**config.mk**
```make
export PLATFORM = asap7
export DESIGN_NAME = aes_enc_ctrl
export DESIGN_NICKNAME = d
export VERILOG_FILES = /design/src/rtl/aes_enc_ctrl.sv
export SDC_FILE = /design/constraint.sdc
export NUM_CORES = 1
export LEC_CHECK = 0
export BUFFER_PORTS_ARGS = -buffer_cell BUFx2_ASAP7_75t_R
export CAP_MARGIN = 40
export CORE_AREA = 1.5 1.5 19.2 19.4
export CORNER = WC
export CTS_BUF_LIST = BUFx8_ASAP7_75t_R
export DETAILED_ROUTE_END_ITERATION = 7
export DIE_AREA = 0 0 20.7 20.9
export PLACE_DENSITY = 0.86
export SYNTH_ARGS = -nofsm -noshare
export SYNTH_HDL_FRONTEND = slang
export SYNTH_SLANG_ARGS = --single-unit
```
**constraint.sdc**
```tcl
# times in ps, capacitances in fF
create_clock -name clk -period 3990 [get_ports clk]
set_input_delay 598.5 -clock clk [delete_from_list [all_inputs] [get_ports clk]]
set_output_delay 598.5 -clock clk [all_outputs]
set_load 2 [all_outputs]
```
**src/rtl/aes_enc_ctrl.sv**
```systemverilog
// aes_enc_ctrl
//   Round sequencer for the aes_enc datapath. Registers a plaintext/key pair
//   taken on a valid/ready handshake, steps aes_enc through the initial,
//   middle and final rounds, and holds the finished cipher on a valid/ready
//   output handshake.
//
// Parameters
//   NR            number of rounds: 10, 12 or 14 (AES-128/192/256 schedules)
//
// Ports
//   clk           clock, all state on rising edge
//   rst           asynchronous active-high reset
//   in_valid_i    plaintext/key pair offered
//   in_ready_o    block can accept a pair (IDLE only)
//   plain_text_i  plaintext in
//   key_i         cipher key in
//   plain_text_o  registered plaintext -> aes_enc plain_text_i
//   key_o         registered key -> aes_enc key_i
//   en_rnd_o      -> aes_enc en_rnd_i
//   full_enc_o    -> aes_enc full_enc_i (select plaintext)
//   zero_rnd_o    -> aes_enc zero_rnd_i (1 = apply key, 0 = add zero)
//   final_rnd_o   -> aes_enc final_rnd_i (bypass mixcolumns)
//   key_sel_o     -> aes_enc key_sel_i (1 = key_o, 0 = round key)
//   rnd_idx_o     round-key index to the key store
//   out_valid_o   aes_enc cipher_o holds the final cipher
//   out_ready_i   downstream accepts the cipher
//   busy_o        sequencer is not idle
module aes_enc_ctrl #(
  parameter int unsigned NR = 10
) (
  input  logic         clk,
  input  logic         rst,
  input  logic         in_valid_i,
  output logic         in_ready_o,
  input  logic [127:0] plain_text_i,
  input  logic [127:0] key_i,
  output logic [127:0] plain_text_o,
  output logic [127:0] key_o,
  output logic         en_rnd_o,
  output logic         full_enc_o,
  output logic         zero_rnd_o,
  output logic         final_rnd_o,
  output logic         key_sel_o,
  output logic [3:0]   rnd_idx_o,
  output logic         out_valid_o,
  input  logic         out_ready_i,
  output logic         busy_o
);

  typedef enum logic [1:0] {
    IDLE,
    INIT,
    RUN,
    DONE
  } state_t;

  localparam logic [3:0] LAST_RND = 4'(NR);

  state_t     state;
  state_t     state_next;
  logic [3:0] round;
  logic [3:0] round_next;
  logic       phase;
  logic       phase_next;
  logic       accept;

  // A pair is taken only while idle; in_valid_i is ignored otherwise.
  always_comb begin
    accept = (state == IDLE) && in_valid_i;
  end

  // State, round counter and phase registers.
  always_ff @(posedge clk or posedge rst) begin
    if (rst) begin
      state <= IDLE;
      round <= '0;
      phase <= 1'b0;
    end else begin
      state <= state_next;
      round <= round_next;
      phase <= phase_next;
    end
  end

  // Holding registers for the operands feeding aes_enc.
  always_ff @(posedge clk or posedge rst) begin
    if (rst) begin
      plain_text_o <= '0;
      key_o        <= '0;
    end else if (accept) begin
      plain_text_o <= plain_text_i;
      key_o        <= key_i;
    end
  end

  // Next-state logic. Each middle/final round spans a fill cycle (phase 0)
  // and a commit cycle (phase 1) because the aes_enc loop is two registers
  // deep; the round counter only advances after a commit.
  always_comb begin
    state_next = state;
    round_next = round;
    phase_next = phase;
    unique case (state)
      IDLE: begin
        if (accept) begin
          state_next = INIT;
        end
      end
      INIT: begin
        state_next = RUN;
        round_next = 4'd1;
        phase_next = 1'b0;
      end
      RUN: begin
        phase_next = ~phase;
        if (phase) begin
          if (round == LAST_RND) begin
            state_next = DONE;
          end else begin
            round_next = round + 4'd1;
          end
        end
      end
      DONE: begin
        if (out_ready_i) begin
          state_next = IDLE;
          round_next = '0;
          phase_next = 1'b0;
        end
      end
      default: begin
        state_next = IDLE;
        round_next = '0;
        phase_next = 1'b0;
      end
    endcase
  end

  // Moore output decode from registered state, round and phase.
  always_comb begin
    in_ready_o  = 1'b0;
    busy_o      = 1'b1;
    en_rnd_o    = 1'b0;
    full_enc_o  = 1'b0;
    zero_rnd_o  = 1'b0;
    final_rnd_o = 1'b0;
    key_sel_o   = 1'b0;
    rnd_idx_o   = '0;
    out_valid_o = 1'b0;
    unique case (state)
      IDLE: begin
        in_ready_o = 1'b1;
        busy_o     = 1'b0;
      end
      INIT: begin
        // Initial AddRoundKey: aes_enc captures plaintext ^ key directly.
        en_rnd_o    = 1'b1;
        full_enc_o  = 1'b1;
        zero_rnd_o  = 1'b1;
        final_rnd_o = 1'b1;
        key_sel_o   = 1'b1;
      end
      RUN: begin
        en_rnd_o    = 1'b1;
        zero_rnd_o  = phase;
        final_rnd_o = phase && (round == LAST_RND);
        rnd_idx_o   = round;
      end
      DONE: begin
        // en_rnd_o stays low so aes_enc holds the cipher.
        out_valid_o = 1'b1;
      end
      default: begin
        busy_o = 1'b0;
      end
    endcase
  end

endmodule
```
**asap7_excerpts/config.mk**
```make
# Excerpt of asap7/config.mk
# The design's config.mk overrides what is set with ?=.
export DONT_USE_CELLS          = *x1p*_ASAP7* *xp*_ASAP7*
export DONT_USE_CELLS          += SDF* ICG*
export IO_PLACER_H             ?= M4
export IO_PLACER_V             ?= M5
export PLACE_DENSITY ?= 0.60
export MIN_ROUTING_LAYER       ?= M2
export MIN_CLK_ROUTING_LAYER   ?= M4
export MAX_ROUTING_LAYER       ?= M7
```
**asap7_excerpts/tech.lef**
```lef
# Excerpt of asap7/lef/asap7_tech_1x_201209.lef
LAYER M1
  TYPE ROUTING ;
  DIRECTION VERTICAL ;
  PITCH 0.036 ;
  WIDTH 0.018 ;
END M1
LAYER M2
  TYPE ROUTING ;
  DIRECTION HORIZONTAL ;
  WIDTH 0.018 ;
  PITCH 0.045 0.036 ;
END M2
LAYER M3
  TYPE ROUTING ;
  DIRECTION VERTICAL ;
  PITCH 0.036 ;
  WIDTH 0.018 ;
END M3
LAYER M4
  TYPE ROUTING ;
  DIRECTION HORIZONTAL ;
  PITCH 0.048 ;
  WIDTH 0.024 ;
END M4
LAYER M5
  TYPE ROUTING ;
  DIRECTION VERTICAL ;
  PITCH 0.048 ;
  WIDTH 0.024 ;
END M5
LAYER M6
  TYPE ROUTING ;
  DIRECTION HORIZONTAL ;
  PITCH 0.064 ;
  WIDTH 0.032 ;
END M6
LAYER M7
  TYPE ROUTING ;
  DIRECTION VERTICAL ;
  PITCH 0.064 ;
  WIDTH 0.032 ;
  TYPE ROUTING ;
  DIRECTION VERTICAL ;
END M7
# Excerpt of asap7/lef/asap7sc7p5t_28_R_1x_220121a.lef
SITE asap7sc7p5t
  CLASS CORE ;
  SIZE 0.054 BY 0.270 ;
END asap7sc7p5t
```
**asap7_excerpts/setRC.tcl**
```tcl
# Excerpt of asap7/setRC.tcl
# Resistance in kohm and capacitance in fF, per um of wire. Final timing uses extracted values instead.
set_layer_rc -layer M2 -resistance 4.62311E-02 -capacitance 1.84542E-01
set_layer_rc -layer M3 -resistance 3.63251E-02 -capacitance 1.53955E-01
set_layer_rc -layer M4 -resistance 2.03083E-02 -capacitance 1.89434E-01
set_layer_rc -layer M5 -resistance 1.93005E-02 -capacitance 1.71593E-01
set_layer_rc -layer M6 -resistance 1.18619E-02 -capacitance 1.76146E-01
set_layer_rc -layer M7 -resistance 1.25311E-02 -capacitance 1.47030E-01
set_wire_rc -signal -resistance 3.23151E-02 -capacitance 1.73323E-01
set_wire_rc -clock -resistance 5.13971E-02 -capacitance 1.44549E-01
```
**asap7_excerpts/cells.lib**
```liberty
/* Parts of the Liberty data used for synthesis and timing (excerpt, values as in the source). It
   holds, for a selection of cell families, the type with the most instances after synthesis of the
   first run. It also covers part of the worst setup path after synthesis of the first run. Delay
   tables are given for some arcs of that path, cut to the rows and columns near its slews and
   loads. Further tables are examples, with their first few index points only. Units and nominal
   conditions, the same in each file, are given once. Everything else is left out. */
/* asap7/lib/NLDM/asap7sc7p5t_INVBUF_RVT_SS_nldm_220122.lib.gz */
library (asap7sc7p5t_INVBUF_RVT_SS_nldm_211120) {
  delay_model : table_lookup;
  capacitive_load_unit (1,ff);
  leakage_power_unit : "1pW";
  time_unit : "1ps";
  voltage_unit : "1V";
  nom_temperature : 100;
  nom_voltage : 0.63;
  operating_conditions (PVT_0P63V_100C) {
    process : 1;
    temperature : 100;
    voltage : 0.63;
  }
  lu_table_template (delay_template_7x7_x1) {
    variable_1 : input_net_transition;
    variable_2 : total_output_net_capacitance;
  }
  cell (BUFx2_ASAP7_75t_R) {
    area : 0.0729;
    pin (Y) {
      direction : output;
      function : "A";
      max_capacitance : 92.16;
      timing () {
        related_pin : "A";
        timing_sense : positive_unate;
        timing_type : combinational;
        cell_rise (delay_template_7x7_x1) {
          index_1 ("40, 80");
          index_2 ("1.44, 2.88");
          values ( \
            "36.702, 41.9959", \
            "46.8935, 52.3365" \
          );
        }
        cell_fall (delay_template_7x7_x1) {
          index_1 ("20, 40, 80");
          index_2 ("5.76, 11.52, 23.04");
          values ( \
            "45.5072, 60.0092, 88.1342", \
            "52.5143, 66.8659, 94.9252", \
            "64.2226, 78.8034, 106.827" \
          );
        }
      }
    }
    pin (A) {
      direction : input;
      capacitance : 0.5065;
    }
  }
  cell (INVx1_ASAP7_75t_R) {
    area : 0.04374;
    leakage_power () {
      value : 707.158;
    }
    pin (Y) {
      direction : output;
      function : "!A";
      max_capacitance : 46.08;
      timing () {
        related_pin : "A";
        timing_sense : negative_unate;
        timing_type : combinational;
        cell_rise (delay_template_7x7_x1) {
          index_1 ("20, 40");
          index_2 ("0.72, 1.44, 2.88");
          values ( \
            "15.21, 20.0288, 29.3156", \
            "20.1677, 26.8262, 36.9058" \
          );
        }
      }
    }
    pin (A) {
      direction : input;
      capacitance : 0.578766;
    }
  }
}
/* asap7/lib/NLDM/asap7sc7p5t_OA_RVT_SS_nldm_211120.lib.gz */
library (asap7sc7p5t_OA_RVT_SS_nldm_211120) {
  cell (OA21x2_ASAP7_75t_R) {
    area : 0.10206;
    leakage_power () {
      value : 2495.68;
    }
    pin (Y) {
      direction : output;
      function : "(A1 * B) + (A2 * B)";
      max_capacitance : 92.16;
    }
    pin (A1) {
      direction : input;
      capacitance : 0.513005;
    }
    pin (A2) {
      direction : input;
      capacitance : 0.542924;
    }
    pin (B) {
      direction : input;
      capacitance : 0.531608;
    }
  }
}
/* asap7/lib/NLDM/asap7sc7p5t_SEQ_RVT_SS_nldm_220123.lib */
library (asap7sc7p5t_SEQ_RVT_SS_nldm_220123) {
  lu_table_template (delay_template_7x7) {
    variable_1 : input_net_transition;
    variable_2 : total_output_net_capacitance;
  }
  power_lut_template (passive_power_template_7x1) {
    variable_1 : input_transition_time;
  }
  cell (DFFASRHQNx1_ASAP7_75t_R) {
    area : 0.37908;
    leakage_power () {
      value : 4004.39;
    }
    pin (QN) {
      direction : output;
      function : "IQN";
      max_capacitance : 46.08;
      timing () {
        related_pin : "CLK";
        timing_sense : non_unate;
        timing_type : rising_edge;
        cell_fall (delay_template_7x7) {
          index_1 ("5, 10");
          index_2 ("2.88, 5.76");
          values ( \
            "103.894, 124.444", \
            "105.75, 126.286" \
          );
        }
      }
    }
    pin (CLK) {
      direction : input;
      capacitance : 0.433982;
      internal_power () {
        when : "(!D * !RESETN * !SETN * !QN)";
        rise_power (passive_power_template_7x1) {
          index_1 ("5, 10, 20");
          values ( \
            "0.212268, 0.210696, 0.208206" \
          );
        }
      }
    }
    pin (D) {
      direction : input;
      capacitance : 0.527811;
    }
    pin (RESETN) {
      direction : input;
      capacitance : 0.704025;
    }
    pin (SETN) {
      direction : input;
      capacitance : 1.02641;
    }
    ff (IQN,IQNN) {
      clear : "!SETN";
      clocked_on : "CLK";
      next_state : "!D";
      preset : "!RESETN";
    }
  }
}
/* asap7/lib/NLDM/asap7sc7p5t_SIMPLE_RVT_SS_nldm_211120.lib.gz */
library (asap7sc7p5t_SIMPLE_RVT_SS_nldm_211120) {
  lu_table_template (delay_template_7x7_x1) {
    variable_1 : input_net_transition;
    variable_2 : total_output_net_capacitance;
  }
  cell (OR2x2_ASAP7_75t_R) {
    area : 0.08748;
    pin (Y) {
      direction : output;
      function : "(A) + (B)";
      max_capacitance : 92.16;
      timing () {
        related_pin : "B";
        timing_sense : positive_unate;
        timing_type : combinational;
        cell_fall (delay_template_7x7_x1) {
          index_1 ("20, 40, 80");
          index_2 ("1.44, 2.88");
          values ( \
            "38.7949, 44.0292", \
            "45.0362, 50.2291", \
            "54.9314, 60.3567" \
          );
        }
      }
    }
    pin (A) {
      direction : input;
      capacitance : 0.473034;
    }
    pin (B) {
      direction : input;
      capacitance : 0.486821;
    }
  }
}
```
# Use of the excerpt's cells after synthesis of the first run
[synth_cells_by_type] cell="INVx1" count=265 total_area_um2=11.591
[synth_cells_by_type] cell="DFFASRHQNx1" count=263 total_area_um2=99.698
[synth_cells_by_type] cell="OA21x2" count=260 total_area_um2=26.536
[synth_cells_by_type] cell="OR2x2" count=259 total_area_um2=22.657
[synth_cells_by_type] cell="BUFx2" count=25 total_area_um2=1.822
[synth_cells_by_type] cell="other types (22)" count=68 total_area_um2=9.608
[synth_cells_by_type] cell="total" count=1140 total_area_um2=171.913

# Slew, load and delay along the worst setup path after synthesis of the first run
# OpenSTA, ideal clock, no wires.
[synth_path_start] path_type="reg2out" launch_clk_at_ps=0.0
[synth_arcs] cell="DFFASRHQNx1" pins="CLK to QN" edge_in_out="rise to fall" input_transition_ps=0.0 fanout=5 output_load_fF=3.91 cell_delay_ps=109.4
[synth_arcs] cell="BUFx2" pins="A to Y" edge_in_out="fall to fall" input_transition_ps=69.8 fanout=10 output_load_fF=5.79 cell_delay_ps=61.3
[synth_arcs] cell="OR2x2" pins="B to Y" edge_in_out="fall to fall" input_transition_ps=37.1 fanout=3 output_load_fF=2.67 cell_delay_ps=48.6
[synth_arcs] cell="INVx1" pins="A to Y" edge_in_out="fall to rise" input_transition_ps=24.3 fanout=2 output_load_fF=2.51 cell_delay_ps=28.5
[synth_arcs] cell="BUFx2" pins="A to Y" edge_in_out="rise to rise" input_transition_ps=41.1 fanout=1 output_load_fF=2.00 cell_delay_ps=39.0
[synth_capture] arrival_ps=286.8 required_time_ps=3391.5 slack_ps=3104.7

==> results of run 1 <==
worst max-delay path, cell delays in order (launching register included):
cell and delay (ps):
DFFASRHQNx1 137, INVx1 78, OR2x2 61, OAI21x1 23
OA21x2 32, BUFx2 35
cell type report:
cell class | instances | area, um2 | share of cell area [%]
Clock buffer | 35 | 6.124 | 2.720
Clock inverter | 9 | 0.3937 | 0.1749
Inverter | 265 | 11.63 | 5.168
Multi-Input combinational cell | 552 | 52.69 | 23.41
Sequential cell | 263 | 99.70 | 44.28
Tap cell | 130 | 3.791 | 1.684
Tie cell | 263 | 11.50 | 5.110
Timing Repair Buffer | 535 | 39.29 | 17.45
kinds of logic (layout without fill, tap and decap cells):
logic type / Yosys count / count (layout) / synth area share [%]
simple gates: 284 / 284 / 14.68
flops: 263 / 263 / 57.99
buf+inv: 324 / 844 / 11.33
compound gates: 268 / 268 / 15.97
other cells: 1 / 263 / 0.02544
power by group through the flow:
| stage | logic [mW] | clock network [mW] | registers [mW] |
|---|---|---|---|
| 2_1_floorplan | 0.132 | 0 | 0.122 |
| 3_3_place_gp | 0.175 | 0 | 0.122 |
| 3_5_place_dp | 0.177 | 0 | 0.122 |
| 4_1_cts | 0.178 | 0.0435 | 0.121 |
| 5_1_grt | 0.185 | 0.0457 | 0.122 |
| 6_report | 0.177 | 0.0433 | 0.121 |
cells in the mapped netlist, types with 3 or more instances:
| cell type | instances |
|---|---|
| AND4x1 | 3 |
| AND3x1 | 6 |
| INVx1 | 265 |
| BUFx3 | 4 |
| BUFx6f | 16 |
| OR2x2 | 259 |
| BUFx2 | 25 |
| BUFx12f | 12 |
| AO21x1 | 3 |
| OA21x2 | 260 |
| DFFASRHQNx1 | 263 |
| OR3x1 | 4 |
stage by stage:
| step | setup WS, ps | util (%) | total power [mW] | area [um2] |
|---|---|---|---|---|
| floorplan | 2113 | - | 0.2541 | 183.4 |
| global placement | 2835 | 70.54 | 0.2961 | 218.6 |
| detailed placement | 2831 | 70.54 | 0.2990 | 218.6 |
| CTS | 2904 | 72.65 | 0.3421 | 225.1 |
| global route | 2882 | 72.65 | 0.3530 | 225.1 |
| finish | 2905 | 72.65 | 0.3412 | 225.1 |
state kept, by name, indices dropped and copies added, names as in the netlist:
signal,count
key_o,128
phase,1
plain_text_o,128
round,4
state,2
metal layers:
metal	part of all wire, %	track usage (%)	vias up
M1	-	-	4676
M2	28	24.51	6599
M3	43	22.49	1238
M4	18	7.600	359
M5	11	7.093	0
M6	0	0	0
M7	0	0	-
how the worst max path moves through the flow:
stage / from / end / slack, ps
finish: state[1] / final_rnd_o / 2905
CTS: state[1] / final_rnd_o / 2904
global route: state[1] / final_rnd_o / 2882
global placement: in_valid_i / key_o[110] / 2835
floorplan: rst / key_o[0] / 2113
detailed placement: in_valid_i / key_o[89] / 2831
==> results by group, run 1 <==
Finish
  • Most frequent cells in the layout: BUFx2 (527), INVx1 (273), DFFASRHQNx1 (263), TIEHIx1 (263), OA21x2 (260)
  • Commonest non-fill, non-tap cell in the layout: BUFx2
  • Nets: 2171
  • Fill cells: 1482
  • # diodes: 0
  • Non-Filler Instances: 2052
  • Layout area overhead: 30.96%
  • Share of layout cells above drive strength 1: 56.97%

Synthesis
  • Synth warn: 1
  • Netlist cell types: 27
  • Synth Area per Inst: 0.1508 um2
  • Cell Area, Synth: 171.9 um2
  • Synth Register Bits: 263
  • Asr flop ratio synth: 100.0%
  • Post-synthesis sequential area ratio: 57.99%
  • Cell taking the most area after synthesis: DFFASRHQNx1
  • Synth top area share: 57.99%
  • Top FF cell, synth: DFFASRHQNx1
  • Post-Syn Instances: 1140
  • Synth area leaders: DFFASRHQNx1 (58%), OA21x2 (15%), OR2x2 (13%), INVx1 (6.7%), BUFx12f (1.8%)

Die
  • Io pins: 528
  • Initial Utilization: 55.47%
  • Cell Rows: 65
  • Die Ht: 20.90 um
  • Full die area: 432.6 um2
  • Core Region: 309.9 um2
  • Die Wd: 20.70 um

GRT
  • Total grt overflow: 0
  • Vias in the first global route: 11.89k
  • Total GRT Usage: 12.33%
  • Largest net degree at the start of global routing: 100
  • First-pass GRT wire length: 6.783 mm

Worst setup path
  • Crit. End Element: output pin
  • Data arrival, critical path: 486 ps
  • Worst R2R Start: state[0]
  • FF-to-FF setup slack: 3225 ps
  • Reg2reg end: key_o[93]
  • R2R depth: 5
  • Startpoint type of the worst setup path: flop
  • Crit path max fanout: 9
  • Worst Path Required: 3392 ps
  • Kind of critical path: flop to output pin

STA
  • Endpoints failing hold: 0
  • Final period util: 27.19%
  • Final Max Slew Viols: 0
  • # setup viols final: 0
  • Slew margin rel.: 13.04%
  • Clk_skew: 7.913 ps
  • RSZ-0062 raised after global routing: no
  • Fmax: 921.9 MHz
  • Final Critical Period: 1085 ps
  • Hold slack: 83.15 ps
  • Worst slew pin tran: 278.3 ps
  • Setup tns final: 0 ps

Pwr
  • Lkg Pwr: 2087 nW
  • Peak supply drop: 0.4355 mV
  • Sw Ratio: 32.13%
  • P_int: 0.2295 mW
  • Net Switching: 0.1096 mW
  • Sequential Power Share: 35.4%
  • Clock Power Share: 12.7%
  • Comb power frac: 51.9%
  • Pwr Density: 1515 nW/um2

Status
  • Status: finished clean

Drt
  • DRT Wirelength: 4.586 mm
  • Remaining DRCs: 0
  • Detail Route Antenna Nets: 0
  • Wirelength per Cell: 2.235 um
  • M4 routed WL: 829 um
  • M3 wire length: 1.955 mm
  • TritonRoute pass-1 iters: 4
  • Vias: 12.87k
  • Wl on M2: 1.305 mm
  • 1st-iter DRT viols: 415
  • Vias/cell: 6.273

Worst hold path
  • Hold Startpoint: round[3]
  • Hold depth: 1
  • Worst hold-check path type: flop to flop
  • Hold endpoint: round[3]

Clocking
  • Clk Latency, worst-skew pair: 120 ps
  • Cts-stage hold buffer count: 0
  • Setup bufs post-CTS: 0
  • Clk slew on worst S/H paths: 22 ps
  • CTS Buf Count: 31
  • H-tree depth: 1
  • TritonCTS clock tree: done
  • Clock root buffer master: BUFx8
  • Deepest clock path buffer count: 3
  • Clock sinks: 263
  • Post-CTS sizing: 0

Placement
  • Placed Instances: 2008
  • DP Wirelength: 3.561 mm
  • GP Congestion: 0.6130
  • I/O Buffers: 527

Run
  • Max Cap Viol: 0
No activity file was read; power rests on OpenSTA's default activity.
==> run 2: changes to the inputs <==
Settings changed: CORE_AREA 1.5 1.5 19.2 19.4 to 1.5 1.5 20.8 21, DIE_AREA 0 0 20.7 20.9 to 0 0 22.3 22.5, PLACE_DENSITY 0.86 to 0.78.
Clock period 3990 ps to 870 ps, I/O delays scaled along.
==> run 2 against run 1 <==
Effect of this change: sequential share of layout area shrank 0.50 points; largest power group unchanged; critical path type unchanged; hold slack lost 58 ps; power rose to 4.6 times the previous value.
==> results by group, run 2 (synthesized netlist as in run 1, its figures left out) <==
Finish
  • Commonest non-fill, non-tap cell in the layout: BUFx2
  • Nets: 2178
  • Share of layout cells above drive strength 1: 57.39%
  • Largest regs: key_o: 128 flops, plain_text_o: 128 flops, round: 4 flops
  • Layout area overhead: 32.45%
  • Final instance area: 227.7 um2
  • Most frequent cells in the layout: BUFx2 (535), INVx1 (273), DFFASRHQNx1 (263), TIEHIx1 (263), OA21x2 (260)
  • Post-layout util: 61.61%
  • # diodes: 0

STA
  • Final Max Slew Viols: 0
  • Clk_skew: 9.715 ps
  • Setup tns final: 0 ps
  • RSZ-0062 raised after global routing: no
  • Fmax: 1626 MHz
  • Worst slew pin tran: 271.1 ps
  • Final Critical Period: 615.1 ps
  • Endpoints failing hold: 0
  • Slew margin rel.: 15.28%
  • # setup viols final: 0
  • Final period util: 70.70%

Die
  • Initial Utilization: 46.52%
  • Io pins: 528
  • Cell Rows: 71
  • Core Region: 369.6 um2
  • Die Ht: 22.50 um
  • Die Wd: 22.30 um
  • Full die area: 501.8 um2

GRT
  • First-pass GRT wire length: 6.951 mm
  • Largest net degree at the start of global routing: 93
  • Total GRT Usage: 10.84%
  • Total grt overflow: 0
  • Vias in the first global route: 12.14k

Placement
  • DP Wirelength: 3.607 mm
  • GP Congestion: 0.5876
  • I/O Buffers: 527
  • Placed instance area: 219.5 um2

Pwr
  • Peak supply drop: 1.812 mV
  • Lkg Pwr: 2128 nW
  • Pwr Density: 6961 nW/um2

Clocking
  • Deepest clock path buffer count: 3
  • H-tree depth: 1
  • Clock sinks: 263
  • Clk Latency, worst-skew pair: 124 ps
  • Cts-stage hold buffer count: 0
  • Clock root buffer master: BUFx8
  • Setup bufs post-CTS: 0
  • Post-CTS sizing: 0
  • Clk slew on worst S/H paths: 22 ps
  • TritonCTS clock tree: done
  • CTS Buf Count: 31

Worst setup path
  • Slowest CP cell: DFFASRHQNx1
  • Crit path largest cell delay: 133 ps
  • Worst Path Required: 740 ps
  • Crit path cell chain: INVx1 > OR2x2 > OAI21x1 > OA21x2 > BUFx2
  • Crit. End Element: output pin
  • Data arrival, critical path: 485 ps
  • Crit path max fanout: 9
  • Kind of critical path: flop to output pin
  • Startpoint type of the worst setup path: flop

Drt
  • DRT Wirelength: 4.642 mm
  • Vias/cell: 6.148
  • Remaining DRCs: 0
  • TritonRoute pass-1 iters: 4
  • Vias: 12.81k
  • 1st-iter DRT viols: 257
  • Wirelength per Cell: 2.229 um
  • Detail Route Antenna Nets: 0

Status
  • Status: finished clean

Run
  • Max Cap Viol: 0

Worst hold path
  • Worst hold-check path type: primary input to flop
## run 2: worst max-delay path: cells and delay by family, from the launching register on
family	cells	cell delay [ps]
buffers and inverters	2	109
AND/OR/NAND/NOR	1	61
AO/OA/AOI/OAI	2	57
flip-flops	1	133
## run 2: worst paths after layout
| check | startpoint | to | slack [ps] | cells past startpoint |
|---|---|---|---|---|
| max | state[1] | final_rnd_o | 255 | 5 |
| min | out_ready_i | state[1] | 25 | 2 |
| max reg2reg | state[0] | plain_text_o[2] | 295 | 4 |
| min reg2reg | round[3] | round[3] | 82 | 1 |
| max in group asynchronous | rst | key_o[97] | 560 | 3 |
| min in group asynchronous | rst | plain_text_o[101] | 51 | 2 |
## run 2: power breakdown
part	switching, mW	leakage [nW]	internal, mW
Clock	0.0972	148	0.132
Sequential	0.0431	697	0.506
Combinational	0.365	1280	0.439
## run 2: stage by stage
stage / hold slack [ps] / setup WS [ps] / instances / total power, mW
floorplan: 79.07 / 113.8 / 1402 / 1.156
detailed placement: 82.51 / 303.7 / 2027 / 1.365
global route: 18.18 / 234.1 / 2083 / 1.645
finish: 24.78 / 254.9 / 2083 / 1.585
global placement: 82.70 / 311.5 / 2027 / 1.356
CTS: 20.72 / 251.2 / 2083 / 1.594
## run 2: metal layers
metal | track usage [%] | part of all wire, % | vias to the layer above | wire length [um]
M7 | 0 | 0 | - | 0
M6 | 0 | 0 | 0 | 0
M5 | 6.716 | 11 | 2 | 517
M4 | 6.442 | 16 | 367 | 728
M3 | 19.61 | 42 | 1099 | 1970
M2 | 21.42 | 31 | 6636 | 1426
M1 | - | - | 4702 | -
## run 2: layout make-up
cell class | instances | area [um2]
Tie cell | 263 | 11.50
Inverter | 265 | 11.66
Tap cell | 142 | 4.141
Sequential cell | 263 | 99.70
Fill cell | 1896 | 141.9
Multi-Input combinational cell | 552 | 52.69
Clock inverter | 13 | 0.6269
Timing Repair Buffer | 542 | 39.85
Clock buffer | 43 | 7.523
